This design was run with modified .lib files in place of the original ASAP7 PDK's. Gate delays, capacitances and power were changed (see the excerpt below), so these are not the results of the original ASAP7. The PDK's .lef, .gds and wire RC files are unchanged.

File: src/rtl/irq_ctrl_if.sv
`default_nettype none
// ============================================================================
//  Module      : irq_ctrl_if
//  Description : Request/acknowledge bundle between interrupt sources, the
//                CPU side and the irq_ctrl priority interrupt controller.
//  Revision    : 1.0 - initial release
// ============================================================================
interface irq_ctrl_if #(
    parameter int N = 8
);
    localparam int c_vw = $clog2(N);

    logic [N-1:0]    IRQ;
    logic [N-1:0]    MASK;
    logic            WMASK;
    logic            INTA;
    logic            RTI;
    logic            REQI;
    logic [c_vw-1:0] VEC;
    logic [N-1:0]    PEND;
    logic [N-1:0]    INSRV;

    // Driving side: interrupt sources and the CPU
    modport master (
        output IRQ, MASK, WMASK, INTA, RTI,
        input  REQI, VEC, PEND, INSRV
    );

    // Controller side
    modport slave (
        input  IRQ, MASK, WMASK, INTA, RTI,
        output REQI, VEC, PEND, INSRV
    );
endinterface
`default_nettype wire

File: src/rtl/irq_ctrl.sv
`default_nettype none
// ============================================================================
//  Module      : irq_ctrl
//  Description : N-channel prioritised interrupt controller. Each request is
//                synchronised, glitch-filtered and edge-detected into PEND;
//                masked, priority-resolved against the in-service level and
//                presented to the CPU as REQI/VEC. INTA moves a channel from
//                pending to in service, RTI retires the highest-priority one.
//  Revision    : 1.0 - initial release
// ============================================================================
module irq_ctrl #(
    parameter int N    = 8,
    parameter int FILT = 2
) (
    input  logic       CLK,
    input  logic       RESET_N,
    irq_ctrl_if.slave  bus
);
    localparam int         c_vw       = $clog2(N);
    localparam logic [3:0] c_cnt_last = 4'(FILT - 1);

    logic [N-1:0]    r_sync1;
    logic [N-1:0]    r_sync2;
    logic [N-1:0]    r_mask;
    logic [N-1:0]    r_pend;
    logic [N-1:0]    r_insrv;
    logic            r_reqi;
    logic [c_vw-1:0] r_vec;

    logic [N-1:0]    w_filt;
    logic [N-1:0]    w_flip;
    logic [N-1:0]    w_rise;
    logic [N-1:0]    w_elig;
    logic [c_vw-1:0] w_vec;
    logic            w_ack;
    logic [N-1:0]    w_ack_bit;
    logic [N-1:0]    w_rti_bit;
    logic [N-1:0]    w_pend_nxt;
    logic [N-1:0]    w_insrv_nxt;

    // Two-flop synchroniser on every asynchronous request line
    always_ff @(posedge CLK or negedge RESET_N) begin
        if (!RESET_N) begin
            r_sync1 <= '0;
            r_sync2 <= '0;
        end else begin
            r_sync1 <= bus.IRQ;
            r_sync2 <= r_sync1;
        end
    end

    // Per-channel debounce: the filtered level only follows the synchronised
    // input after FILT consecutive samples disagree with it.
    generate
        for (genvar gi = 0; gi < N; gi++) begin : g_filt
            logic [3:0] r_cnt;
            logic       r_level;
            logic       w_diff;

            assign w_diff     = r_sync2[gi] ^ r_level;
            assign w_flip[gi] = w_diff && (r_cnt == c_cnt_last);
            assign w_filt[gi] = r_level;

            // Count disagreeing samples; any agreeing sample restarts the count
            always_ff @(posedge CLK or negedge RESET_N) begin
                if (!RESET_N) begin
                    r_cnt   <= '0;
                    r_level <= 1'b0;
                end else if (!w_diff) begin
                    r_cnt   <= '0;
                end else if (w_flip[gi]) begin
                    r_cnt   <= '0;
                    r_level <= r_sync2[gi];
                end else begin
                    r_cnt   <= r_cnt + 4'd1;
                end
            end
        end
    endgenerate

    // Rising edge of the filtered level, detected in the same cycle it flips
    // so the pending bit lands on the same edge as the filtered level.
    assign w_rise = w_flip & r_sync2;

    // A channel is eligible when pending, enabled, and strictly above the
    // current in-service level (no in-service bit at or below its index).
    always_comb begin : p_elig
        logic v_clear;
        v_clear = 1'b1;
        w_elig  = '0;
        for (int i = 0; i < N; i++) begin
            v_clear   = v_clear & ~r_insrv[i];
            w_elig[i] = r_pend[i] & r_mask[i] & v_clear;
        end
    end

    // Lowest-index eligible channel wins; zero when nothing is eligible
    always_comb begin
        w_vec = '0;
        for (int i = N - 1; i >= 0; i--) begin
            if (w_elig[i]) begin
                w_vec = c_vw'(i);
            end
        end
    end

    // Acknowledge only counts while a request is actually being presented
    assign w_ack       = bus.INTA & r_reqi;
    assign w_ack_bit   = w_ack ? (N'(1) << r_vec) : '0;
    // RTI retires the lowest set (highest priority) in-service bit
    assign w_rti_bit   = bus.RTI ? (r_insrv & (~r_insrv + N'(1))) : '0;
    // A new event on the channel being acknowledged survives the clear
    assign w_pend_nxt  = (r_pend & ~w_ack_bit) | w_rise;
    assign w_insrv_nxt = (r_insrv & ~w_rti_bit) | w_ack_bit;

    // Mask, pending/in-service bookkeeping and the registered CPU request
    always_ff @(posedge CLK or negedge RESET_N) begin
        if (!RESET_N) begin
            r_mask  <= '0;
            r_pend  <= '0;
            r_insrv <= '0;
            r_reqi  <= 1'b0;
            r_vec   <= '0;
        end else begin
            if (bus.WMASK) begin
                r_mask <= bus.MASK;
            end
            r_pend  <= w_pend_nxt;
            r_insrv <= w_insrv_nxt;
            r_reqi  <= |w_elig;
            r_vec   <= w_vec;
        end
    end

    assign bus.REQI  = r_reqi;
    assign bus.VEC   = r_vec;
    assign bus.PEND  = r_pend;
    assign bus.INSRV = r_insrv;

endmodule
`default_nettype wire
File: src/flat_wrapper.sv
// flat-port wrapper written by rule: the top's interface ports become plain ports
module irq_ctrl_flat 
#(
    parameter int N    = 8,
    parameter int FILT = 2
)
  (CLK, RESET_N, bus_IRQ, bus_MASK, bus_WMASK, bus_INTA, bus_RTI, bus_REQI, bus_VEC, bus_PEND, bus_INSRV);
  irq_ctrl_if #(.N(N)) bus_i ();
  input  logic CLK;
  input  logic RESET_N;
  input wire logic [$bits(bus_i.IRQ)-1:0] bus_IRQ;
  input wire logic [$bits(bus_i.MASK)-1:0] bus_MASK;
  input wire logic [$bits(bus_i.WMASK)-1:0] bus_WMASK;
  input wire logic [$bits(bus_i.INTA)-1:0] bus_INTA;
  input wire logic [$bits(bus_i.RTI)-1:0] bus_RTI;
  output wire logic [$bits(bus_i.REQI)-1:0] bus_REQI;
  output wire logic [$bits(bus_i.VEC)-1:0] bus_VEC;
  output wire logic [$bits(bus_i.PEND)-1:0] bus_PEND;
  output wire logic [$bits(bus_i.INSRV)-1:0] bus_INSRV;
  assign bus_i.IRQ = bus_IRQ;
  assign bus_i.MASK = bus_MASK;
  assign bus_i.WMASK = bus_WMASK;
  assign bus_i.INTA = bus_INTA;
  assign bus_i.RTI = bus_RTI;
  assign bus_REQI = bus_i.REQI;
  assign bus_VEC = bus_i.VEC;
  assign bus_PEND = bus_i.PEND;
  assign bus_INSRV = bus_i.INSRV;
  irq_ctrl #(.N(N), .FILT(FILT)) u_core (.CLK(CLK), .RESET_N(RESET_N), .bus(bus_i));
endmodule
File: config.mk
export PLATFORM = asap7
export DESIGN_NAME = irq_ctrl_flat
export DESIGN_NICKNAME = d
export VERILOG_FILES = /design/src/rtl/irq_ctrl_if.sv /design/src/rtl/irq_ctrl.sv /design/src/flat_wrapper.sv
export SDC_FILE = /design/constraint.sdc
export NUM_CORES = 1
export LEC_CHECK = 0
export ABC_CLOCK_PERIOD_IN_PS = 420
export BC_NLDM_LIB_FILES = /design/modified/asap7sc7p5t_AO_RVT_FF_nldm_211120.lib /design/modified/asap7sc7p5t_INVBUF_RVT_FF_nldm_220122.lib /design/modified/asap7sc7p5t_OA_RVT_FF_nldm_211120.lib /design/modified/asap7sc7p5t_SIMPLE_RVT_FF_nldm_211120.lib /design/modified/asap7sc7p5t_SEQ_RVT_FF_nldm_220123.lib
export BUFFER_PORTS_ARGS = -buffer_cell BUFx2_ASAP7_75t_R
export CAP_MARGIN = 0
export CORE_ASPECT_RATIO = 1.75
export CORE_MARGIN = 0.5
export CORE_UTILIZATION = 40
export CORNER = BC
export CTS_CLUSTER_SIZE = 14
export DETAILED_ROUTE_END_ITERATION = 10
export MAX_ROUTING_LAYER = M5
export PLACE_DENSITY = 0.64
export SLEW_MARGIN = 40
export SYNTH_ARGS = -nofsm -noshare
export SYNTH_HDL_FRONTEND = slang
export SYNTH_SLANG_ARGS = --single-unit
File: constraint.sdc
# times in ps, capacitances in fF
create_clock -name CLK -period 420 [get_ports CLK]
set_clock_uncertainty 15 [all_clocks]
set_input_delay 0 -clock CLK [delete_from_list [all_inputs] [get_ports CLK]]
set_output_delay 0 -clock CLK [all_outputs]
set_load 5 [all_outputs]
File: asap7_excerpts/config.mk
# From asap7/config.mk (excerpt)
# The design's config.mk overrides what is set with ?=.
export DONT_USE_CELLS          = *x1p*_ASAP7* *xp*_ASAP7*
export DONT_USE_CELLS          += SDF* ICG*
export IO_PLACER_H             ?= M4
export IO_PLACER_V             ?= M5
export MIN_ROUTING_LAYER       ?= M2
export MIN_CLK_ROUTING_LAYER   ?= M4
export MAX_ROUTING_LAYER       ?= M7
File: asap7_excerpts/tech.lef
# From asap7/lef/asap7_tech_1x_201209.lef (excerpt)
LAYER M1
  TYPE ROUTING ;
  DIRECTION VERTICAL ;
  PITCH 0.036 ;
  WIDTH 0.018 ;
END M1
LAYER M2
  TYPE ROUTING ;
  DIRECTION HORIZONTAL ;
  WIDTH 0.018 ;
  PITCH 0.045 0.036 ;
END M2
LAYER M3
  TYPE ROUTING ;
  DIRECTION VERTICAL ;
  PITCH 0.036 ;
  WIDTH 0.018 ;
END M3
LAYER M4
  TYPE ROUTING ;
  DIRECTION HORIZONTAL ;
  PITCH 0.048 ;
  WIDTH 0.024 ;
END M4
LAYER M5
  TYPE ROUTING ;
  DIRECTION VERTICAL ;
  PITCH 0.048 ;
  WIDTH 0.024 ;
END M5
LAYER M6
  TYPE ROUTING ;
  DIRECTION HORIZONTAL ;
  PITCH 0.064 ;
  WIDTH 0.032 ;
END M6
LAYER M7
  TYPE ROUTING ;
  DIRECTION VERTICAL ;
  PITCH 0.064 ;
  WIDTH 0.032 ;
  TYPE ROUTING ;
  DIRECTION VERTICAL ;
END M7
# From asap7/lef/asap7sc7p5t_28_R_1x_220121a.lef (excerpt)
SITE asap7sc7p5t
  CLASS CORE ;
  SIZE 0.054 BY 0.270 ;
END asap7sc7p5t
File: asap7_excerpts/setRC.tcl
# From asap7/setRC.tcl (excerpt)
# Resistance in kohm and capacitance in fF, per um of wire. Final timing uses extracted values instead.
set_layer_rc -layer M2 -resistance 4.62311E-02 -capacitance 1.84542E-01
set_layer_rc -layer M3 -resistance 3.63251E-02 -capacitance 1.53955E-01
set_layer_rc -layer M4 -resistance 2.03083E-02 -capacitance 1.89434E-01
set_layer_rc -layer M5 -resistance 1.93005E-02 -capacitance 1.71593E-01
set_layer_rc -layer M6 -resistance 1.18619E-02 -capacitance 1.76146E-01
set_layer_rc -layer M7 -resistance 1.25311E-02 -capacitance 1.47030E-01
set_wire_rc -signal -resistance 3.23151E-02 -capacitance 1.73323E-01
set_wire_rc -clock -resistance 5.13971E-02 -capacitance 1.44549E-01
File: asap7_excerpts/modified/cells.lib
/* Modified .lib (not the original ASAP7 values) */
/* An excerpt, not the whole library; the values are the modified ones that the flow read. Cells:
   for some kinds of gate, the type with the most instances after synthesis of run 1. It also covers
   part of the worst setup path after synthesis of run 1. Some of that path's arcs have their delay
   table, with only the index points near the path's slews and loads. Further tables are examples,
   with their first few index points only. Units and nominal conditions, the same in each file, are
   given once. Everything else is left out. */
/* /design/modified/asap7sc7p5t_AO_RVT_FF_nldm_211120.lib (modified) */
library (asap7sc7p5t_AO_RVT_FF_nldm_211120) {
  delay_model : table_lookup;
  capacitive_load_unit (1,ff);
  leakage_power_unit : "1pW";
  time_unit : "1ps";
  voltage_unit : "1V";
  nom_voltage : 0.77;
  lu_table_template (delay_template_7x7_x1) {
    variable_1 : input_net_transition;
    variable_2 : total_output_net_capacitance;
  }
  cell (AO21x1_ASAP7_75t_R) {
    area : 0.08748;
    leakage_power () {
      value : 79.5546;
    }
    pin (Y) {
      direction : output;
      function : "(A1 * A2) + (B)";
      timing () {
        related_pin : "A1";
        timing_sense : positive_unate;
        timing_type : combinational;
        cell_rise (delay_template_7x7_x1) {
          index_1 ("5, 10, 20");
          index_2 ("0.72, 1.44");
          values ( \
            "11.9363, 14.1383", \
            "12.7862, 14.9918", \
            "14.1934, 16.4394" \
          );
        }
      }
    }
    pin (A1) {
      direction : input;
      capacitance : 0.527007;
      rise_capacitance : 0.527007;
      fall_capacitance : 0.519857;
    }
    pin (A2) {
      direction : input;
      capacitance : 0.539047;
      rise_capacitance : 0.539047;
      fall_capacitance : 0.538901;
    }
    pin (B) {
      direction : input;
      capacitance : 0.539294;
      rise_capacitance : 0.532795;
      fall_capacitance : 0.539294;
    }
  }
}
/* /design/modified/asap7sc7p5t_INVBUF_RVT_FF_nldm_220122.lib (modified) */
library (asap7sc7p5t_INVBUF_RVT_FF_nldm_211120) {
  lu_table_template (delay_template_7x7_x1) {
    variable_1 : input_net_transition;
    variable_2 : total_output_net_capacitance;
  }
  power_lut_template (power_template_7x7_x1) {
    variable_1 : input_transition_time;
    variable_2 : total_output_net_capacitance;
  }
  cell (BUFx2_ASAP7_75t_R) {
    area : 0.0729;
    leakage_power () {
      value : 83.4995;
    }
    pin (Y) {
      direction : output;
      function : "A";
    }
    pin (A) {
      direction : input;
      capacitance : 0.565501;
      rise_capacitance : 0.565501;
      fall_capacitance : 0.565172;
    }
  }
  cell (BUFx6f_ASAP7_75t_R) {
    area : 0.1458;
    pin (Y) {
      direction : output;
      function : "A";
      timing () {
        related_pin : "A";
        timing_sense : positive_unate;
        timing_type : combinational;
        cell_rise (delay_template_7x7_x1) {
          index_1 ("10, 20");
          index_2 ("2.88, 5.76");
          values ( \
            "18.6226, 21.0901", \
            "22.324, 24.8201" \
          );
        }
      }
    }
    pin (A) {
      direction : input;
      capacitance : 1.3065;
      rise_capacitance : 1.3065;
      fall_capacitance : 1.30303;
    }
  }
  cell (INVx1_ASAP7_75t_R) {
    area : 0.04374;
    leakage_power () {
      value : 37.5086;
    }
    pin (Y) {
      direction : output;
      function : "!A";
      timing () {
        related_pin : "A";
        timing_sense : negative_unate;
        timing_type : combinational;
        cell_rise (delay_template_7x7_x1) {
          index_1 ("5, 10, 20");
          index_2 ("0.72, 1.44");
          values ( \
            "5.40546, 7.46082", \
            "6.94372, 9.21103", \
            "9.12066, 12.1323" \
          );
        }
      }
      internal_power () {
        related_pin : "A";
        rise_power (power_template_7x7_x1) {
          index_1 ("5, 10");
          index_2 ("0.72, 1.44");
          values ( \
            "0.13738, 0.141489", \
            "0.132274, 0.134746" \
          );
        }
      }
    }
    pin (A) {
      direction : input;
      capacitance : 0.642693;
      rise_capacitance : 0.642657;
      fall_capacitance : 0.642693;
    }
  }
}
/* /design/modified/asap7sc7p5t_OA_RVT_FF_nldm_211120.lib (modified) */
library (asap7sc7p5t_OA_RVT_FF_nldm_211120) {
  lu_table_template (delay_template_7x7_x1) {
    variable_1 : input_net_transition;
    variable_2 : total_output_net_capacitance;
  }
  cell (OA211x2_ASAP7_75t_R) {
    area : 0.11664;
    pin (Y) {
      direction : output;
      function : "(A1 * B * C) + (A2 * B * C)";
      timing () {
        related_pin : "A2";
        timing_sense : positive_unate;
        timing_type : combinational;
        cell_rise (delay_template_7x7_x1) {
          index_1 ("5, 10");
          index_2 ("1.44, 2.88");
          values ( \
            "24.9627, 28.7974", \
            "26.549, 30.3253" \
          );
        }
      }
    }
    pin (A1) {
      direction : input;
      capacitance : 0.378816;
      rise_capacitance : 0.375647;
      fall_capacitance : 0.378816;
    }
    pin (A2) {
      direction : input;
      capacitance : 0.399293;
      rise_capacitance : 0.399047;
      fall_capacitance : 0.399293;
    }
    pin (B) {
      direction : input;
      capacitance : 0.305912;
      rise_capacitance : 0.305912;
      fall_capacitance : 0.301204;
    }
    pin (C) {
      direction : input;
      capacitance : 0.313083;
      rise_capacitance : 0.313083;
      fall_capacitance : 0.307399;
    }
  }
  cell (OAI21x1_ASAP7_75t_R) {
    area : 0.11664;
    leakage_power () {
      value : 86.9959;
    }
    pin (Y) {
      direction : output;
      function : "(!A1 * !A2) + (!B)";
    }
    pin (A1) {
      direction : input;
      capacitance : 0.867447;
      rise_capacitance : 0.867447;
      fall_capacitance : 0.857444;
    }
    pin (A2) {
      direction : input;
      capacitance : 0.755244;
      rise_capacitance : 0.754327;
      fall_capacitance : 0.755244;
    }
    pin (B) {
      direction : input;
      capacitance : 0.965223;
      rise_capacitance : 0.964789;
      fall_capacitance : 0.965223;
    }
  }
}
/* /design/modified/asap7sc7p5t_SIMPLE_RVT_FF_nldm_211120.lib (modified) */
library (asap7sc7p5t_SIMPLE_RVT_FF_nldm_250407) {
  lu_table_template (delay_template_7x7) {
    variable_1 : input_net_transition;
    variable_2 : total_output_net_capacitance;
  }
  power_lut_template (power_template_7x7) {
    variable_1 : input_transition_time;
    variable_2 : total_output_net_capacitance;
  }
  cell (AND2x2_ASAP7_75t_R) {
    area : 0.08748;
    cell_leakage_power : 148.965;
    leakage_power () {
      value : 148.965;
    }
    pin (Y) {
      direction : output;
      function : "(A * B)";
    }
    pin (A) {
      direction : input;
      capacitance : 0.463732;
      rise_capacitance : 0.463732;
      fall_capacitance : 0.454474;
    }
    pin (B) {
      direction : input;
      capacitance : 0.473149;
      rise_capacitance : 0.472434;
      fall_capacitance : 0.473149;
    }
  }
  cell (AND3x1_ASAP7_75t_R) {
    area : 0.08748;
    pin (Y) {
      direction : output;
      function : "(A * B * C)";
      timing () {
        related_pin : "B";
        timing_sense : positive_unate;
        timing_type : combinational;
        cell_rise (delay_template_7x7) {
          index_1 ("40, 80");
          index_2 ("0.72, 1.44");
          values ( \
            "29.4089, 32.949", \
            "34.6269, 38.2372" \
          );
        }
      }
    }
    pin (A) {
      direction : input;
      capacitance : 0.535724;
      rise_capacitance : 0.534986;
      fall_capacitance : 0.535724;
    }
    pin (B) {
      direction : input;
      capacitance : 0.502207;
      rise_capacitance : 0.502207;
      fall_capacitance : 0.493046;
    }
    pin (C) {
      direction : input;
      capacitance : 0.529242;
      rise_capacitance : 0.529242;
      fall_capacitance : 0.519452;
    }
  }
  cell (AND4x1_ASAP7_75t_R) {
    area : 0.10206;
    pin (Y) {
      direction : output;
      function : "(A * B * C * D)";
      timing () {
        related_pin : "D";
        timing_sense : positive_unate;
        timing_type : combinational;
        cell_rise (delay_template_7x7) {
          index_1 ("20, 40");
          index_2 ("0.72, 1.44, 2.88");
          values ( \
            "30.5946, 34.4014, 40.7801", \
            "32.4902, 36.3913, 42.8751" \
          );
        }
      }
    }
    pin (A) {
      direction : input;
      capacitance : 0.539224;
      rise_capacitance : 0.538238;
      fall_capacitance : 0.539224;
    }
    pin (B) {
      direction : input;
      capacitance : 0.503364;
      rise_capacitance : 0.503364;
      fall_capacitance : 0.494719;
    }
    pin (C) {
      direction : input;
      capacitance : 0.501931;
      rise_capacitance : 0.501931;
      fall_capacitance : 0.492518;
    }
    pin (D) {
      direction : input;
      capacitance : 0.516646;
      rise_capacitance : 0.516646;
      fall_capacitance : 0.506635;
    }
  }
  cell (NAND2x1_ASAP7_75t_R) {
    area : 0.08748;
    cell_leakage_power : 143.125;
    leakage_power () {
      value : 143.125;
    }
    pin (Y) {
      direction : output;
      function : "(!A) + (!B)";
      timing () {
        related_pin : "A";
        timing_sense : negative_unate;
        timing_type : combinational;
        cell_rise (delay_template_7x7) {
          index_1 ("5, 10, 20");
          index_2 ("0.72, 1.44");
          values ( \
            "12.0202, 15.1237", \
            "14.5607, 17.6827", \
            "19.0562, 22.7709" \
          );
        }
      }
    }
    pin (A) {
      direction : input;
      capacitance : 1.03582;
      rise_capacitance : 1.03582;
      fall_capacitance : 1.0035;
    }
    pin (B) {
      direction : input;
      capacitance : 1.03733;
      rise_capacitance : 1.03578;
      fall_capacitance : 1.03733;
    }
  }
  cell (NOR2x1_ASAP7_75t_R) {
    area : 0.08748;
    cell_leakage_power : 50.9189;
    leakage_power () {
      value : 50.9189;
    }
    pin (Y) {
      direction : output;
      function : "(!A * !B)";
      timing () {
        related_pin : "A";
        timing_sense : negative_unate;
        timing_type : combinational;
        cell_rise (delay_template_7x7) {
          index_1 ("5, 10");
          index_2 ("0.72, 1.44");
          values ( \
            "9.81613, 12.5491", \
            "11.5793, 14.3995" \
          );
        }
      }
    }
    pin (A) {
      direction : input;
      capacitance : 0.751714;
      rise_capacitance : 0.726398;
      fall_capacitance : 0.751714;
    }
    pin (B) {
      direction : input;
      capacitance : 0.761891;
      rise_capacitance : 0.761891;
      fall_capacitance : 0.760539;
    }
  }
  cell (OR2x2_ASAP7_75t_R) {
    area : 0.08748;
    pin (Y) {
      direction : output;
      function : "(A) + (B)";
      timing () {
        related_pin : "A";
        timing_sense : positive_unate;
        timing_type : combinational;
        cell_rise (delay_template_7x7) {
          index_1 ("10, 20, 40");
          index_2 ("1.44, 2.88");
          values ( \
            "24.2419, 27.8362", \
            "28.7424, 32.3366", \
            "35.2639, 38.9292" \
          );
        }
      }
    }
    pin (A) {
      direction : input;
      capacitance : 0.551154;
      rise_capacitance : 0.539051;
      fall_capacitance : 0.551154;
    }
    pin (B) {
      direction : input;
      capacitance : 0.54916;
      rise_capacitance : 0.54916;
      fall_capacitance : 0.548612;
    }
  }
  cell (OR3x1_ASAP7_75t_R) {
    area : 0.08748;
    cell_leakage_power : 107.026;
    leakage_power () {
      value : 107.026;
    }
    pin (Y) {
      direction : output;
      function : "(A) + (B) + (C)";
    }
    pin (A) {
      direction : input;
      capacitance : 0.627547;
      rise_capacitance : 0.627547;
      fall_capacitance : 0.626368;
    }
    pin (B) {
      direction : input;
      capacitance : 0.58866;
      rise_capacitance : 0.577402;
      fall_capacitance : 0.58866;
    }
    pin (C) {
      direction : input;
      capacitance : 0.620417;
      rise_capacitance : 0.607836;
      fall_capacitance : 0.620417;
    }
  }
  cell (TIEHIx1_ASAP7_75t_R) {
    area : 0.04374;
    cell_leakage_power : 1.02917;
    leakage_power () {
      value : 1.02917;
    }
    pin (H) {
      direction : output;
      function : "1";
    }
  }
  cell (XOR2x2_ASAP7_75t_R) {
    area : 0.16038;
    cell_leakage_power : 296.514;
    leakage_power () {
      value : 296.514;
    }
    pin (Y) {
      direction : output;
      function : "(A * !B) + (!A * B)";
      timing () {
        related_pin : "A";
        timing_sense : non_unate;
        timing_type : combinational;
        cell_rise (delay_template_7x7) {
          index_1 ("5, 10, 20");
          index_2 ("1.44, 2.88");
          values ( \
            "22.0626, 24.5318", \
            "23.4641, 25.9372", \
            "25.9014, 28.3766" \
          );
        }
      }
      internal_power () {
        related_pin : "B";
        rise_power (power_template_7x7) {
          index_1 ("5, 10");
          index_2 ("1.44, 2.88");
          values ( \
            "0.761366, 0.769318", \
            "0.754157, 0.763715" \
          );
        }
      }
    }
    pin (A) {
      direction : input;
      capacitance : 0.637329;
      rise_capacitance : 0.58798;
      fall_capacitance : 0.637329;
    }
    pin (B) {
      direction : input;
      capacitance : 0.692314;
      rise_capacitance : 0.692314;
      fall_capacitance : 0.688128;
    }
  }
}
/* /design/modified/asap7sc7p5t_SEQ_RVT_FF_nldm_220123.lib (modified) */
library (asap7sc7p5t_SEQ_RVT_FF_nldm_220123) {
  lu_table_template (delay_template_7x7) {
    variable_1 : input_net_transition;
    variable_2 : total_output_net_capacitance;
  }
  power_lut_template (passive_power_template_7x1) {
    variable_1 : input_transition_time;
  }
  cell (DFFASRHQNx1_ASAP7_75t_R) {
    area : 0.37908;
    leakage_power () {
      value : 179.231;
    }
    pin (QN) {
      direction : output;
      function : "IQN";
      timing () {
        related_pin : "CLK";
        timing_sense : non_unate;
        timing_type : rising_edge;
        cell_rise (delay_template_7x7) {
          index_1 ("5, 10");
          index_2 ("5.76, 11.52");
          values ( \
            "67.7399, 87.6601", \
            "69.5864, 89.5514" \
          );
        }
      }
    }
    pin (CLK) {
      direction : input;
      capacitance : 0.342143;
      rise_capacitance : 0.342143;
      fall_capacitance : 0.342011;
      internal_power () {
        when : "(!D * !RESETN * !SETN * !QN)";
        rise_power (passive_power_template_7x1) {
          index_1 ("5, 10, 20");
          values ( \
            "0.19401, 0.191203, 0.188484" \
          );
        }
      }
    }
    pin (D) {
      direction : input;
      capacitance : 0.423932;
      rise_capacitance : 0.423932;
      fall_capacitance : 0.421947;
    }
    pin (RESETN) {
      direction : input;
      capacitance : 0.545978;
      rise_capacitance : 0.545978;
      fall_capacitance : 0.544206;
    }
    pin (SETN) {
      direction : input;
      capacitance : 0.791833;
      rise_capacitance : 0.790235;
      fall_capacitance : 0.791833;
    }
    ff (IQN,IQNN) {
      clear : "!SETN";
      clocked_on : "CLK";
      next_state : "!D";
      preset : "!RESETN";
    }
  }
}
# results with the modified .lib
The excerpt's cells in the synthesized netlist of run 1
cells by type
  cell type                      number  area of all instances (um2)
  DFFASRHQNx1                    84      31.843
  INVx1                          65      2.843
  AND2x2                         29      2.537
  OR3x1                          20      1.750
  XOR2x2                         18      2.887
  AND3x1                         17      1.487
  AO21x1                         17      1.487
  NAND2x1                        16      1.400
  OAI21x1                        12      1.400
  AND4x1                         11      1.123
  BUFx2                          8       0.583
  NOR2x1                         5       0.437
  BUFx6f                         2       0.292
  OA211x2                        2       0.233
  OR2x2                          2       0.175
  TIEHIx1                        1       0.044
  types not in the excerpt (13)  39      4.943
  total                          348     55.462

Cell delays on the worst setup path before layout of run 1
Ideal clock, no wire load.

start of the path
  path type = register to register
  launch clock arrival = 0.0 ps

arc by arc
  cell type    arc      transitions  input slew (ps)  load (fF)  cell delay (ps)  output arrival (ps)
  DFFASRHQNx1  CLK->QN  rise->rise   0.0              5.82       66.1             66.1
  AND3x1       B->Y     rise->rise   53.5             0.68       31.0             97.1
  BUFx3        A->Y     rise->rise   12.9             5.55       26.6             123.7
  AND4x1       D->Y     rise->rise   20.9             1.52       34.8             158.5
  OR2x2        A->Y     rise->rise   20.9             0.40       26.4             185.0
  OA211x2      A2->Y    rise->rise   8.1              1.31       25.6             210.6
  BUFx6f       A->Y     rise->rise   12.9             0.42       17.6             228.2

at the end point
  arrival time = 228.2 ps
  data required time = 387.3 ps
  path slack = 159.2 ps

# results with the modified .lib
==> results of run 1 <==
==> layer usage <==
| metal | part of all wire (%) | vias to the layer above | wire, µm |
|---|---|---|---|
| M7 | 0 | - | 0 |
| M6 | 0 | 0 | 0 |
| M5 | 3.2 | 0 | 32 |
| M4 | 5.1 | 32 | 50 |
| M3 | 58 | 149 | 575 |
| M2 | 33 | 2114 | 329 |
| M1 | - | 1482 | - |
==> cell type report <==
cell class,count,share of cell area (%)
Sequential cell,84,43.7
Multi-Input combinational cell,187,27.1
Timing Repair Buffer,133,13.3
Tie cell,84,5.04
Tap cell,114,4.56
Inverter,65,3.90
Clock buffer,11,1.90
Clock inverter,4,0.400
==> worst max path at each step <==
stage                             startpoint                          end  slack [ps]
2_1_floorplan  u_core.bus.INSRV[1]$_DFF_PN0_  u_core.bus.VEC[0]$_DFF_PN0_         159
3_5_place_dp   u_core.bus.INSRV[0]$_DFF_PN0_  u_core.bus.VEC[0]$_DFF_PN0_         171
3_3_place_gp   u_core.bus.INSRV[0]$_DFF_PN0_  u_core.bus.VEC[0]$_DFF_PN0_         173
5_1_grt        u_core.bus.INSRV[0]$_DFF_PN0_  u_core.bus.VEC[0]$_DFF_PN0_         161
4_1_cts        u_core.bus.INSRV[0]$_DFF_PN0_  u_core.bus.VEC[0]$_DFF_PN0_         168
6_report       u_core.bus.INSRV[0]$_DFF_PN0_  u_core.bus.VEC[0]$_DFF_PN0_         166
==> stage by stage <==
stage | power, mW | area [µm²]
3_3_place_gp | 0.610 | 64.5
4_1_cts | 0.804 | 72.8
2_1_floorplan | 0.563 | 59.1
3_5_place_dp | 0.615 | 64.5
5_1_grt | 0.836 | 72.9
6_report | 0.799 | 72.9
==> state kept, by name, summed over array words and instances, names as in the netlist <==
register and flops:
u_core.bus.INSRV 8, u_core.g_filt.r_level 8, u_core.g_filt.r_cnt 32, u_core.r_sync2 8, u_core.bus.PEND 8, u_core.r_sync1 8, u_core.r_mask 8, u_core.bus.REQI 1
u_core.bus.VEC 3
==> logic make-up after synthesis <==
| group | Yosys count | share of synthesized area, % |
|---|---|---|
| xor+xnor | 18 | 5.21 |
| simple gates | 105 | 17.4 |
| compound gates | 64 | 13.0 |
| other cells | 1 | 0.0789 |
| buf+inv | 76 | 6.86 |
| flops | 84 | 57.4 |
==> where the power goes <==
part	switching (mW)	internal [mW]	leakage [nW]
sequential	0.0784	0.198	8.85
combinational	0.202	0.154	28.8
clock	0.0836	0.0839	1.32
==> worst max-delay path: stages, from the launching register on <==
cell and delay, ps:
DFFASRHQNx1 79, AND3x1 53, AND4x1 40, OR2x2 28, OA211x2 24
==> cells in the final DEF (no fill, tap or decap), drive strengths merged <==
cell type / netlist / routed
NAND2: 16 / 16
OR3: 20 / 20
NOR2: 5 / 5
OR4: 1 / 1
DFFASRHQN: 84 / 84
AND4: 12 / 12
AO221: 3 / 3
AND3: 17 / 17
BUF: 11 / 144
AOI211: 5 / 5
AND5: 1 / 1
AO21: 17 / 17
AO22: 1 / 1
AO32: 8 / 8
OAI22: 1 / 1
NAND3: 1 / 1
OA211: 2 / 2
OA21: 12 / 12
AOI21: 3 / 3
OR2: 2 / 2
AND2: 29 / 29
INV: 65 / 69
XOR2: 18 / 18
OR5: 1 / 1
TIEHI: 1 / 84
OAI21: 12 / 12
==> timing repair <==
action,4_1_cts,5_1_grt
hold endpoints to repair,81,0
hold buffers,92,0
endpoints found under the setup margin,0,0
==> impl_metrics.tcl, run 1 <==
set metrics [dict create \
    setup_tns_ps 0 \
    rsz0062_at_grt "false" \
    drtIter0Drc 81 \
    ir_drop_mv 2.79 \
    die_x_um 9.90 \
    ys_warn_count 1 \
    crit_fanout 10 \
    regArea_um2 31.8 \
    clock_latency_ps 70 \
    postCtsSetupRepairBufs 0 \
    drv_slew 0 \
    end_kind "flop" \
    clkTransAtPathRegs_ps 23 \
    ys_types 29 \
    n_antenna_cell 0 \
    dp_hpwl_um 711 \
    fin_cells 682 \
    rr_worst_depth 4 \
    root_buffer "BUFx4" \
    cts_sinks 84 \
    viasPerCell 5.54 \
    htreeDepth 3 \
    postLayoutCoreUtil_pct 53.5 \
    reg2reg_from "u_core.bus.INSRV[0]$_DFF_PN0_" \
    slew_headroom_pct 56.3 \
    grt_use_total_pct 10.2 \
    drtAntennaViolNets 0 \
    syn_area_per_cell_um2 0.159 \
    crit_type "flop to flop" \
    grtUsagem2_pct 15.3 \
    dp.cells 575 \
    grt_use_m3_pct 18.2 \
    critPathLaunchType "flop" \
    r2r_slack_ps 166 \
    fin_ws_ps 166 \
    gp_congestion 0.620 \
    drv_cap 0 \
    dp_worst_setup_slack_ps 171 \
    synth.area.top_cells "DFFASRHQNx1 57%, XOR2x2 5.2%, INVx1 5.1%" \
    wl_per_cell_um 1.45 \
    synth-seq-cells 84 \
    die_area_um2 164 \
    ios 41 \
    yosys_most_used_dff "DFFASRHQNx1" \
    finalSetupViolations 0 \
    worst_pin_slew_ps 140 \
    first_pass_iters 4 \
    grt_most_used_layer "M3" \
    finalWirelength_um 987 \
    globalRouteOverflowTotal 0 \
    coreArea_um2 136 \
    finalCriticalPeriod_ps 254 \
    ys_async_sr_fraction_pct 100 \
    cp.required_ps 459 \
    drive_gt1_share_pct 37.7 \
    use_m4_pct 1.54 \
    grt_pass1_wl_mm 1.67 \
    yosys.area.top_type "DFFASRHQNx1" \
    period_share_pct 60.5 \
    r2r_end "u_core.bus.VEC[0]$_DFF_PN0_" \
    numCtsBuffers 9 \
    clockBufferDepth 2 \
    multi_input_area_um2 19.8 \
    nets 585 \
    die_h_um 16.6 \
    synth_area_um2 55.5 \
    drc 0 \
    clock.fmax_mhz 3940 \
    hold_violations 0 \
    first_global_vias 3786 \
    nFillCells 739 \
    cellLeakagePower_nw 39.0 \
    num_vias 3777 \
    synth_top_area_share_pct 57.4 \
    status "complete, no violations" \
    io_buffers 40 \
    hold_slack_ps 2.52 \
    power_density_nw_per_um2 11000 \
    yosysMostFrequentCell "DFFASRHQNx1" \
    start_util_pct 40.7 \
    syn2layout_area_growth_pct 31.4 \
    ys_top_cells_by_count "84 x DFFASRHQNx1, 65 x INVx1, 29 x AND2x2, 20 x OR3x1, 18 x XOR2x2" \
    rows 57 \
    grt_max_degree 57 \
    worstHoldPathType "primary input to async pin" \
    cts-resized-gates 0 \
    synth_cells 348 \
    cts_tree "done" \
    yosysSeqAreaShare_pct 57.4 \
    cp.arrival_ps 293 \
]
(Power assumes the default switching activity.)
==> inputs of run 2 (changes only) <==
Settings changed: ABC_CLOCK_PERIOD_IN_PS 420 to 208, PLACE_DENSITY 0.64 to 0.67.
Clock period 420 ps to 208 ps, I/O delays scaled along.
# results with the modified .lib
==> run 2 against run 1 <==
The flow now finishes with violations (setup timing); die area did not move; non-clock buffer count rose by 16; global-route usage is 0.39 points higher; cell area rose by 3.6%; largest cell class unchanged; clock-buffer cell count up 2; maximum frequency grew 12%; routed wire length is 4.2% higher; core utilization up 1.9 points; via count up 2.5%; sequential power increased by 95%; critical path type unchanged.
==> impl_metrics.tcl, run 2 (synthesis gave the netlist of run 1 again) <==
set metrics [dict create \
    status "finished, violations left" \
    violations "setup timing" \
    viasPerCell 5.54 \
    die_h_um 16.6 \
    clockBufferDepth 2 \
    io_buffers 40 \
    dp_hpwl_um 742 \
    clock_latency_ps 70 \
    regMostFlops "u_core.g_filt.r_cnt" \
    ios 41 \
    crit_fanout 4 \
    route.m3.wl_um 604 \
    drv_slew 0 \
    end_kind "flop" \
    fin_cells 699 \
    start_util_pct 40.7 \
    dp.cells 588 \
    drtAntennaViolNets 0 \
    crit_type "flop to flop" \
    worst_pin_slew_ps 74.3 \
    cts_tree "done" \
    rsz0062_at_grt "true" \
    grt_max_degree 45 \
    nets 601 \
    dp_worst_setup_slack_ps -25.4 \
    ir_drop_mv 5.47 \
    worstHoldPathType "primary input to flop" \
    cts_sinks 84 \
    globalRouteOverflowTotal 0 \
    postLayoutCoreUtil_pct 55.4 \
    numCtsBuffers 9 \
    cp.arrival_ps 281 \
    num_vias 3872 \
    r2r_end "u_core.bus.VEC[0]$_DFF_PN0_" \
    syn2layout_area_growth_pct 36.0 \
    hold_violations 0 \
    fin_ws_ps -19.6 \
    r2r_slack_ps -20 \
    grt_use_total_pct 10.6 \
    die_x_um 9.90 \
    grt_pass1_wl_mm 1.73 \
    drc 0 \
    whs_path_depth 6 \
    finalWirelength_mm 1.03 \
    hold_start "bus_INTA" \
    root_buffer "BUFx4" \
    wl_m2_um 342 \
    drv_cap 0 \
    wl_m4_um 58 \
    rr_worst_depth 4 \
    hold_slack_ps 3.16 \
    cp.required_ps 262 \
    reg2reg_from "u_core.bus.INSRV[1]$_DFF_PN0_" \
    clock.fmax_mhz 4390 \
    die_area_um2 164 \
    slew_headroom_pct 76.8 \
    top_layer "M5" \
    finalSetupViolations 8 \
    place_area_um2 65.7 \
    first_global_vias 3900 \
    layout_commonest_cell "BUFx2" \
    coreArea_um2 136 \
    critPathLaunchType "flop" \
    clkTransAtPathRegs_ps 25 \
    stdcell_area_um2 75.5 \
    cellLeakagePower_nw 42.1 \
    layout_common_cells "125 x BUFx2, 84 x DFFASRHQNx1, 84 x TIEHIx1" \
    rows 57 \
    drtIter0Drc 83 \
    holdPathEnd "u_core.bus.INSRV[0]$_DFF_PN0_" \
    largest_reg_flops 32 \
    wl_per_cell_um 1.47 \
    nFillCells 727 \
    drive_gt1_share_pct 40.5 \
    htreeDepth 3 \
    finalCriticalPeriod_ps 228 \
    power_density_nw_per_um2 24300 \
    first_pass_iters 3 \
    n_antenna_cell 0 \
    period_share_pct 109 \
    gp_congestion 0.616 \
]
## run 2: cell count changes in the layout (fill, tap and decap cells not counted)
| cell | before | now |
|---|---|---|
| BUFx3 | 2 | 19 |
| INVx1 | 65 | 60 |
| AND3x2 | 0 | 1 |
| BUFx6f | 0 | 6 |
| BUFx2 | 131 | 125 |
| BUFx12 | 2 | 1 |
| AND3x1 | 17 | 16 |
| INVx2 | 0 | 4 |
| BUFx24 | 0 | 2 |
## run 2: power breakdown
part	switching [mW]	internal, mW	leakage [nW]	total (mW)
logic	0.453	0.403	31.3	0.856
registers	0.140	0.399	8.85	0.539
clock network	0.175	0.264	1.96	0.439
## run 2: per-stage QoR
step | total power, mW | setup TNS [ps]
after floorplan | 1.14 | -99.6
after global placement | 1.29 | -51.7
after detailed placement | 1.31 | -59.7
after CTS | 1.83 | -100
after global routing | 1.91 | -149
final | 1.83 | -94.7
## run 2: cell type report
type                       instances  area [µm²]  share of cell area, %
tie                               84        3.67                   4.87
tap                              114        3.32                   4.41
clock inverter                     3       0.219                  0.290
inverter                          65        2.93                   3.88
sequential                        84        31.8                   42.2
multi-input combinational        187        19.8                   26.2
timing repair buffer             149        11.6                   15.3
clock buffer                      13        2.10                   2.78
## run 2: routing by layer
layer / up-vias / track usage, %
M7: - / -
M1: 1514 / -
M2: 2169 / 16.2
M5: 0 / 2.41
M6: 0 / -
M4: 30 / 1.98
M3: 159 / 18.8
## run 2: timing repair
action / CTS / global route
hold endpoints to repair: 110 / 0
setup buffers: 3 / 2
gates resized for setup: 15 / 3
pin swaps: 1 / 2
hold buffers: 90 / 0
endpoints found under the setup margin: 13 / 13
## run 2: critical path: stages (launching register included)
cell	delay [ps]
DFFASRHQNx1	70
NAND3x2	17
OR5x1	53
OA211x2	42
OA211x2	29
## run 2: how the worst max path moves through the flow
stage | cells after the start | slack, ps | to | startpoint
after floorplan | 7 | -51 | u_core.bus.VEC[0]$_DFF_PN0_ | u_core.bus.INSRV[0]$_DFF_PN0_
after global placement | 4 | -24 | u_core.bus.VEC[0]$_DFF_PN0_ | u_core.bus.INSRV[1]$_DFF_PN0_
after detailed placement | 4 | -25 | u_core.bus.VEC[0]$_DFF_PN0_ | u_core.bus.INSRV[1]$_DFF_PN0_
after CTS | 4 | -19 | u_core.bus.VEC[0]$_DFF_PN0_ | u_core.bus.INSRV[1]$_DFF_PN0_
after global routing | 4 | -25 | u_core.bus.VEC[0]$_DFF_PN0_ | u_core.bus.INSRV[2]$_DFF_PN0_
final | 4 | -20 | u_core.bus.VEC[0]$_DFF_PN0_ | u_core.bus.INSRV[1]$_DFF_PN0_
